--- src/rtl/fpu_pkg.sv ---
// Shared FPU definitions: binary32 field layout, INT32 saturation values,
// rounding-mode and float-to-int sequencer state encodings.
package fpu_pkg;

  localparam int EXP_W = 8;
  localparam int MAN_W = 23;
  localparam int BIAS  = 127;

  localparam logic [31:0] INT32_MAX = 32'h7FFF_FFFF;
  localparam logic [31:0] INT32_MIN = 32'h8000_0000;

  // Biased exponent at which e = 23 (integer-aligned mantissa) and e = 31.
  localparam logic [7:0] EXP_LSH0 = 8'(BIAS + MAN_W);
  localparam logic [7:0] EXP_SAT  = 8'(BIAS + 31);
  // Beyond 25 right shifts every mantissa bit is already in sticky.
  localparam logic [4:0] RSH_MAX  = 5'd25;

  typedef enum logic [2:0] {
    RM_RNE = 3'b000,
    RM_RTZ = 3'b001,
    RM_RDN = 3'b010,
    RM_RUP = 3'b011,
    RM_RMM = 3'b100
  } rmode_e;

  typedef enum logic [1:0] {
    ST_IDLE  = 2'd0,
    ST_SHIFT = 2'd1,
    ST_ROUND = 2'd2,
    ST_DONE  = 2'd3
  } fp2int_state_e;

endpackage

--- src/rtl/fp2int_round.sv ---
// Rounding increment decision from guard/sticky and mode, then conditional
// two's-complement negation of the rounded magnitude. Purely combinational.
module fp2int_round
  import fpu_pkg::*;
(
  input  logic [31:0] mag,
  input  logic        guard,
  input  logic        sticky,
  input  logic        sign,
  input  logic [2:0]  rmode,
  output logic [31:0] result,
  output logic        inexact
);

  logic        inc;
  logic [31:0] rounded;

  // Increment decision per rounding mode; unused encodings behave as RNE.
  always_comb begin
    inc = 1'b0;
    case (rmode)
      RM_RTZ:  inc = 1'b0;
      RM_RDN:  inc = sign & (guard | sticky);
      RM_RUP:  inc = ~sign & (guard | sticky);
      RM_RMM:  inc = guard;
      default: inc = guard & (sticky | mag[0]);
    endcase
    rounded = mag + {31'd0, inc};
    result  = sign ? (~rounded + 32'd1) : rounded;
    inexact = guard | sticky;
  end

endmodule

--- src/rtl/fp_to_int_seq.sv ---
// Sequential binary32 -> int32 converter with valid/ready handshakes.
// Optional macro FP2INT_FAST_SHIFT_EN: right shifts become one barrel shift
// with sticky reduction (one SHIFT cycle) instead of one bit per cycle.
//
// state    | meaning
// ST_IDLE  | waiting for an operand, in_ready high
// ST_SHIFT | aligning the mantissa to the integer point
// ST_ROUND | rounding/negation or special result, registering outputs
// ST_DONE  | result held until out_ready
module fp_to_int_seq
  import fpu_pkg::*;
(
  input  logic        clk,
  input  logic        rst,
  input  logic        in_valid,
  output logic        in_ready,
  input  logic [31:0] fp_in,
  input  logic [2:0]  r_mode,
  output logic        out_valid,
  input  logic        out_ready,
  output logic [31:0] int_out,
  output logic        invalid,
  output logic        inexact
);

  fp2int_state_e state_q, state_d;
  logic [31:0] mag_q, mag_d;
  logic        guard_q, guard_d, sticky_q, sticky_d, sign_q, sign_d;
  logic        spec_q, spec_d, spec_inv_q, spec_inv_d, left_q, left_d;
  logic [2:0]  rmode_q, rmode_d;
  logic [4:0]  sh_q, sh_d;
`ifndef FP2INT_FAST_SHIFT_EN
  logic [4:0]  cnt_q, cnt_d;
`endif
  logic        out_valid_q, out_valid_d, invalid_q, invalid_d, inexact_q, inexact_d;
  logic [31:0] int_out_q, int_out_d;

  logic        in_sign, in_special, in_spec_inv;
  logic [7:0]  in_exp, in_rsh_raw;
  logic [23:0] in_man;
  logic [4:0]  in_rsh, in_lsh;
  logic [31:0] in_spec_res;
  logic [31:0] rnd_result;
  logic        rnd_inexact;

`ifdef FP2INT_FAST_SHIFT_EN
  logic [49:0] rsh_ext;
  assign rsh_ext = {mag_q[23:0], 26'd0} >> sh_q;
`endif

  // Operand classification and special-result selection at accept time.
  always_comb begin
    in_sign     = fp_in[31];
    in_exp      = fp_in[MAN_W +: EXP_W];
    in_man      = {(in_exp != 8'd0), fp_in[MAN_W-1:0]};
    in_special  = (in_exp >= EXP_SAT);
    in_rsh_raw  = (in_exp == 8'd0) ? (EXP_LSH0 - 8'd1) : (EXP_LSH0 - in_exp);
    in_rsh      = (in_rsh_raw > 8'(RSH_MAX)) ? RSH_MAX : in_rsh_raw[4:0];
    in_lsh      = in_exp[4:0] - EXP_LSH0[4:0];
    in_spec_inv = 1'b1;
    in_spec_res = in_sign ? INT32_MIN : INT32_MAX;
    if ((in_exp == 8'hFF) && (fp_in[MAN_W-1:0] != '0)) begin
      in_spec_res = INT32_MAX;
    end else if (fp_in == 32'hCF00_0000) begin
      in_spec_inv = 1'b0;
    end
  end

  fp2int_round u_round (
    .mag     (mag_q),
    .guard   (guard_q),
    .sticky  (sticky_q),
    .sign    (sign_q),
    .rmode   (rmode_q),
    .result  (rnd_result),
    .inexact (rnd_inexact)
  );

  // Next-state and datapath updates for the conversion sequence.
  always_comb begin
    state_d     = state_q;
    mag_d       = mag_q;
    guard_d     = guard_q;
    sticky_d    = sticky_q;
    sign_d      = sign_q;
    spec_d      = spec_q;
    spec_inv_d  = spec_inv_q;
    left_d      = left_q;
    rmode_d     = rmode_q;
    sh_d        = sh_q;
`ifndef FP2INT_FAST_SHIFT_EN
    cnt_d       = cnt_q;
`endif
    out_valid_d = out_valid_q;
    int_out_d   = int_out_q;
    invalid_d   = invalid_q;
    inexact_d   = inexact_q;
    case (state_q)
      ST_IDLE: begin
        if (in_valid) begin
          sign_d     = in_sign;
          rmode_d    = r_mode;
          guard_d    = 1'b0;
          sticky_d   = 1'b0;
          spec_d     = in_special;
          spec_inv_d = in_spec_inv;
          left_d     = (in_exp >= EXP_LSH0);
          sh_d       = (in_exp >= EXP_LSH0) ? in_lsh : in_rsh;
`ifndef FP2INT_FAST_SHIFT_EN
          cnt_d      = in_rsh;
`endif
          if (in_special) begin
            mag_d   = in_spec_res;
            state_d = ST_ROUND;
          end else begin
            mag_d   = {8'd0, in_man};
            state_d = ST_SHIFT;
          end
        end
      end
      ST_SHIFT: begin
        if (left_q) begin
          mag_d   = mag_q << sh_q;
          state_d = ST_ROUND;
        end else begin
`ifdef FP2INT_FAST_SHIFT_EN
          mag_d    = {8'd0, rsh_ext[49:26]};
          guard_d  = rsh_ext[25];
          sticky_d = |rsh_ext[24:0];
          state_d  = ST_ROUND;
`else
          mag_d    = mag_q >> 1;
          guard_d  = mag_q[0];
          sticky_d = sticky_q | guard_q;
          cnt_d    = cnt_q - 5'd1;
          if (cnt_q == 5'd1) state_d = ST_ROUND;
`endif
        end
      end
      ST_ROUND: begin
        out_valid_d = 1'b1;
        state_d     = ST_DONE;
        if (spec_q) begin
          int_out_d = mag_q;
          invalid_d = spec_inv_q;
          inexact_d = 1'b0;
        end else begin
          int_out_d = rnd_result;
          invalid_d = 1'b0;
          inexact_d = rnd_inexact;
        end
      end
      ST_DONE: begin
        if (out_ready) begin
          out_valid_d = 1'b0;
          state_d     = ST_IDLE;
        end
      end
      default: state_d = ST_IDLE;
    endcase
  end

  // State and output registers; reset drops any operand in flight.
  always_ff @(posedge clk) begin
    if (rst) begin
      state_q     <= ST_IDLE;
      mag_q       <= '0;
      guard_q     <= 1'b0;
      sticky_q    <= 1'b0;
      sign_q      <= 1'b0;
      spec_q      <= 1'b0;
      spec_inv_q  <= 1'b0;
      left_q      <= 1'b0;
      rmode_q     <= '0;
      sh_q        <= '0;
`ifndef FP2INT_FAST_SHIFT_EN
      cnt_q       <= '0;
`endif
      out_valid_q <= 1'b0;
      int_out_q   <= '0;
      invalid_q   <= 1'b0;
      inexact_q   <= 1'b0;
    end else begin
      state_q     <= state_d;
      mag_q       <= mag_d;
      guard_q     <= guard_d;
      sticky_q    <= sticky_d;
      sign_q      <= sign_d;
      spec_q      <= spec_d;
      spec_inv_q  <= spec_inv_d;
      left_q      <= left_d;
      rmode_q     <= rmode_d;
      sh_q        <= sh_d;
`ifndef FP2INT_FAST_SHIFT_EN
      cnt_q       <= cnt_d;
`endif
      out_valid_q <= out_valid_d;
      int_out_q   <= int_out_d;
      invalid_q   <= invalid_d;
      inexact_q   <= inexact_d;
    end
  end

  // Outputs read as idle/zero for the whole time rst is high.
  assign in_ready  = (state_q == ST_IDLE) && !rst;
  assign out_valid = out_valid_q && !rst;
  assign int_out   = rst ? 32'd0 : int_out_q;
  assign invalid   = invalid_q && !rst;
  assign inexact   = inexact_q && !rst;

endmodule

--- config.mk ---
export PLATFORM = ihp-sg13g2
export DESIGN_NAME = fp_to_int_seq
export DESIGN_NICKNAME = d
export VERILOG_FILES = /design/src/rtl/fpu_pkg.sv /design/src/rtl/fp2int_round.sv /design/src/rtl/fp_to_int_seq.sv
export SDC_FILE = /design/constraint.sdc
export NUM_CORES = 1
export LEC_CHECK = 0
export CAP_MARGIN = 20
export CORE_MARGIN = 20
export CORE_UTILIZATION = 64
export CTS_BUF_LIST = sg13g2_buf_4
export DETAILED_ROUTE_END_ITERATION = 16
export DONT_BUFFER_PORTS = 1
export PLACE_DENSITY = 0.82
export SLEW_MARGIN = 5
export SYNTH_ARGS = -nofsm -noshare
export SYNTH_HDL_FRONTEND = slang
export SYNTH_SLANG_ARGS = --single-unit
--- constraint.sdc ---
create_clock -name clk -period 4.6 [get_ports clk]
set_clock_uncertainty 0.1 [all_clocks]
set_input_delay 0.92 -clock clk [delete_from_list [all_inputs] [get_ports clk]]
set_output_delay 0.92 -clock clk [all_outputs]
set_load 0.05 [all_outputs]
Yosys cells after proc, flatten, opt, wreduce, memory -nomap -nowiden
Index checks and enable logic that the tools add are counted.
- register bits after elaboration: 88
- logic and storage cells: 95
- $add $sub $neg: 5
- $lt $le $gt $ge: 3
- eq/ne operators: 14
- shifts and indexed selects: 1
- multiplexer cells: 33
- bitwise operators: 7
- reductions and logical operators: 17
- operator list (operator ; number):
    $mux W32 ; 8
    $pmux W32 S2 ; 1
    $add A32 B1 Y32 ; 1
    $add A32 B1 Y32 const B ; 1
    $eq A32 B32 Y1 const B ; 1
    $not A32 Y32 ; 1
    $shl A32 B5 Y32 ; 1
    $reduce_bool A23 Y1 ; 1
    $mux W5 ; 4
    $ge A8 B8 Y1 const B ; 2
    $mux W2 ; 5
    $pmux W5 S2 ; 1
    $eq A8 B8 Y1 const B ; 1
    $gt A8 B5 Y1 const B ; 1
    $logic_not A8 Y1 ; 1
    $mux W1 ; 8
    $mux W8 ; 1
    $pmux W2 S4 ; 1
    $reduce_bool A8 Y1 ; 1
    $sub A8 B8 Y8 const A ; 1
    $eq A3 B2 Y1 const B ; 2
    $ne A2 B2 Y1 const B ; 3
    $pmux W1 S2 ; 3
    $reduce_and A2 Y1 ; 3
    17 further kinds ; 27

Logic depth before layout (Yosys ltp)
- depth after elaboration: 8
- depth in mapped cells: 13

By module
From an unflattened synthesis, not the netlist that was laid out.
- cell total of the unflattened synthesis: 1088
- area, all modules: 15061.8 um^2
- by module, submodules not included (module ; instances ; cells an instance ; area an instance (um^2) ; sequential area each (um^2)):
    fp_to_int_seq ; 1 ; 874 ; 12926.7 ; 4311.0
    fp2int_round ; 1 ; 214 ; 2135.1 ; 0.0

Worst setup path before layout
Ideal clock, no wire load.
- kind: input-to-output
- start: input port rst
- end: output port in_ready
- arrival time: 1.843 ns
- data required time: 3.580 ns
- setup slack: 1.737 ns
- stages: 4
- buffers on the path: 3
- cells stage by stage: buf_1 buf_1 buf_1 nor3_1
- cells in the longest elaborated chain, start to end: 2
- RTL lines (what ; RTL line ; source):
    start: declaration ; fp_to_int_seq.sv:14 ; input logic rst,
    $logic_not A1 Y1 ; fp_to_int_seq.sv:205 ; assign in_ready = (state_q == ST_IDLE) && !rst;
    $logic_and A1 B1 Y1 ; fp_to_int_seq.sv:205 ;
    end: declaration ; fp_to_int_seq.sv:16 ; output logic in_ready,
Every way passes these cells.

Worst setup path in the final report
Same ends and word-level chain as after synthesis.

==> impl_metrics.tcl <==
set metrics [dict create \
    status "finished with violations" \
    failed_checks "max-fanout violations" \
    h-tree-depth 4 \
    antenna_found_initial 0 \
    cts_max_path_buffers 2 \
    fp.dieH_um 188 \
    p_sw_mw 0.695 \
    r2r_cells 11 \
    internal_power_mw 1.60 \
    power.leakage_nw 480 \
    worstPathRequired_ns 3.58 \
    place_ws_ns 2.01 \
    worst_slack_ns 2.10 \
    grt_pass1_vias 7239 \
    dpl.hpwl_um 23800 \
    cts_setup_buffers 0 \
    synth_top_cell_by_area "dfrbpq_1" \
    crit_chain "nor3_1" \
    max_freq_mhz 399 \
    maxSlewHeadroom_pct 72.9 \
    critPathArrivalTime_ns 1.48 \
    drt_pre_antenna_iters 5 \
    period_share_pct 54.4 \
    cts-buffers-inserted 17 \
    synth_cell_types 41 \
    drc 0 \
    tightest_slew_ns 0.679 \
    cts_hold_buf 0 \
    ys_warn_count 1 \
    cp_max_fo 82 \
    ys_seq_elements 88 \
    r2r_start "mag_q[0]$_SDFFE_PP0P_" \
    path_buf_inv 0 \
    synth_area_leaders "dfrbpq_1 (31%), mux2_1 (9.0%), o21ai_1 (7.6%)" \
    worstSetupPathType "in -> out" \
    rsz0062_at_grt "no" \
    via_per_inst 6.74 \
    ant_nets 0 \
    start_util_pct 65.8 \
    maxCapViolCount 0 \
    design_area_um2 14400 \
    netlist.area_leader.share_pct 31.0 \
    power_frac_clock_pct 13.9 \
    drv_fanout 1 \
    swShare_pct 30.3 \
    power_density_nw_per_um2 160 \
    grt_pass1_wl_um 46700 \
    setup_viol 0 \
    drv_slew 0 \
    ir_drop_mv 2.09 \
    numPortBuffers 0 \
    area_delta_synth_final_pct 3.19 \
    die_w_um 188 \
    rows 38 \
    cts-root-buf "buf_4" \
    placed_area_um2 14100 \
    syn_area_um2 13900 \
    setup_tns_ns 0 \
    slowest_delay_ns 0.53 \
    grt_use_total_pct 11.3 \
    setup.worst_path.start_class "input pin" \
    min_from "inexact_q$_SDFFE_PP0P_" \
    utilization_pct 67.9 \
    clk_pin_slew_ns 0.05 \
    power_frac_seq_pct 53.6 \
    worstHoldEndpoint "inexact_q$_SDFFE_PP0P_" \
    worstReg2RegEnd "int_out_q[31]$_SDFFE_PP0P_" \
    wl_metal3_um 12600 \
    hold_violations 0 \
    grt_overflow 0 \
    antenna_cells 0 \
    regToRegSetupSlack_ns 2.28 \
    syn_inst 1032 \
    wl_um 29900 \
    grt_max_degree 83 \
    hold_path.class "reg -> reg" \
    taps 0 \
    dr.first_iter.drc_count 610 \
    slowest_stage "nor3_1" \
    cts_tree "done" \
    insertion_delay_ns 0.31 \
    die_area_um2 35200 \
    vias 7549 \
    cts_resized 0 \
    hold_depth 2 \
    numClockSinks 88 \
    pin_count 75 \
    ys.flop_type "dfrbpq_1" \
    nets 1153 \
    wl_metal4_um 2320 \
    crit_family "simple AND/OR/NAND/NOR gates" \
    drive_above_1_share_pct 3.30 \
    fill_cells 1094 \
    drt-metal2-wl_um 15000 \
    place_congestion 0.570 \
    period_needed_ns 2.50 \
    p_comb_share_pct 32.5 \
    avgSynthCellArea_um2 13.5 \
    yosysSeqAreaShare_pct 31.0 \
    core_area_um2 21200 \
    crit_path_end_kind "output port" \
    route.detailed.wl_per_inst_um 26.7 \
]
==> synthesized netlist by cell type, drive strengths merged (12+ instances only) <==
master and instances:
dfrbpq 88, a22oi 36, mux2 70, a21o 21
a221oi 24, and2 18, buf 121, a21oi 122
nand3 22, nor3 27, nor2b 48, nand2b 18
o21ai 116, nand4 15, nor4 12, nor2 75
xnor2 30, nand2 93, inv 30
==> cells in the final DEF (no fill, tap or decap), types with 18 or more instances in the layout <==
cell      instances
xnor2_1          30
buf_1            97
a22oi_1          36
mux2_1           69
a21o_1           21
a21oi_1         113
tiehi            88
nor2b_1          48
o21ai_1         116
a221oi_1         24
dfrbpq_1         88
nand3_1          22
nor2_1           75
nor3_1           25
nand2_1          93
nand2b_1         18
inv_1            37
==> stage by stage <==
stage | hold WS, ns | power [mW] | cells
final | 0.212 | 2.29 | 1120
after global placement | 0.196 | 1.96 | 1095
after floorplan | 0.171 | 1.85 | 1119
after CTS | 0.219 | 2.28 | 1120
after global routing | 0.237 | 2.40 | 1120
after detailed placement | 0.197 | 1.97 | 1095
==> cell type report <==
| cell class | count | area (µm²) | share of cell area [%] |
|---|---|---|---|
| Clock inverter | 8 | 43.5 | 0.303 |
| Inverter | 30 | 165 | 1.15 |
| Sequential cell | 88 | 4310 | 30.0 |
| Multi-Input combinational cell | 792 | 8260 | 57.5 |
| Timing Repair Buffer | 97 | 704 | 4.90 |
| Clock buffer | 17 | 247 | 1.72 |
| Tie cell | 88 | 639 | 4.44 |
==> kinds of logic (layout without fill, tap and decap cells) <==
kind of cell	Yosys count	in the layout	share of synthesized area [%]
XOR/XNOR	34	34	3.54
flip-flops	88	88	31.0
buffers and inverters	151	152	9.67
multiplexers	71	71	9.41
AO/OA/AOI/OAI	319	319	23.1
other	1	88	0.0521
AND/OR/NAND/NOR	368	368	23.3
==> state kept, by name, summed over array words and instances (netlist names) <==
name / cells
out_valid_q: 1
guard_q: 1
state_q: 2
left_q: 1
spec_q: 1
sh_q: 5
sign_q: 1
inexact_q: 1
sticky_q: 1
spec_inv_q: 1
cnt_q: 5
mag_q: 32
int_out_q: 32
invalid_q: 1
rmode_q: 3
==> layer usage <==
layer	up-vias	track usage (%)	share of wire, %
Metal5	-	0	0.23
Metal4	13	0.858	7.8
Metal3	361	16.7	42
Metal2	3405	29.1	50
Metal1	3770	-	-
==> power groups by stage <==
stage / clock network, mW / logic [mW] / registers [mW]
2_1_floorplan: 0 / 0.665 / 1.19
5_1_grt: 0.355 / 0.812 / 1.24
4_1_cts: 0.325 / 0.731 / 1.23
3_5_place_dp: 0 / 0.728 / 1.24
3_3_place_gp: 0 / 0.715 / 1.24
6_report: 0.318 / 0.746 / 1.23
==> worst max path at each step <==
| stage | from | endpoint | slack (ns) | cells after the start |
|---|---|---|---|---|
| floorplan | rst | in_ready | 1.74 | 4 |
| global placement | rst | in_ready | 2.02 | 1 |
| detailed placement | rst | in_ready | 2.01 | 1 |
| CTS | rst | in_ready | 2.01 | 1 |
| global route | rst | in_ready | 1.98 | 1 |
| finish | rst | in_ready | 2.10 | 1 |
Note: power is estimated with default switching activity, not from simulation.
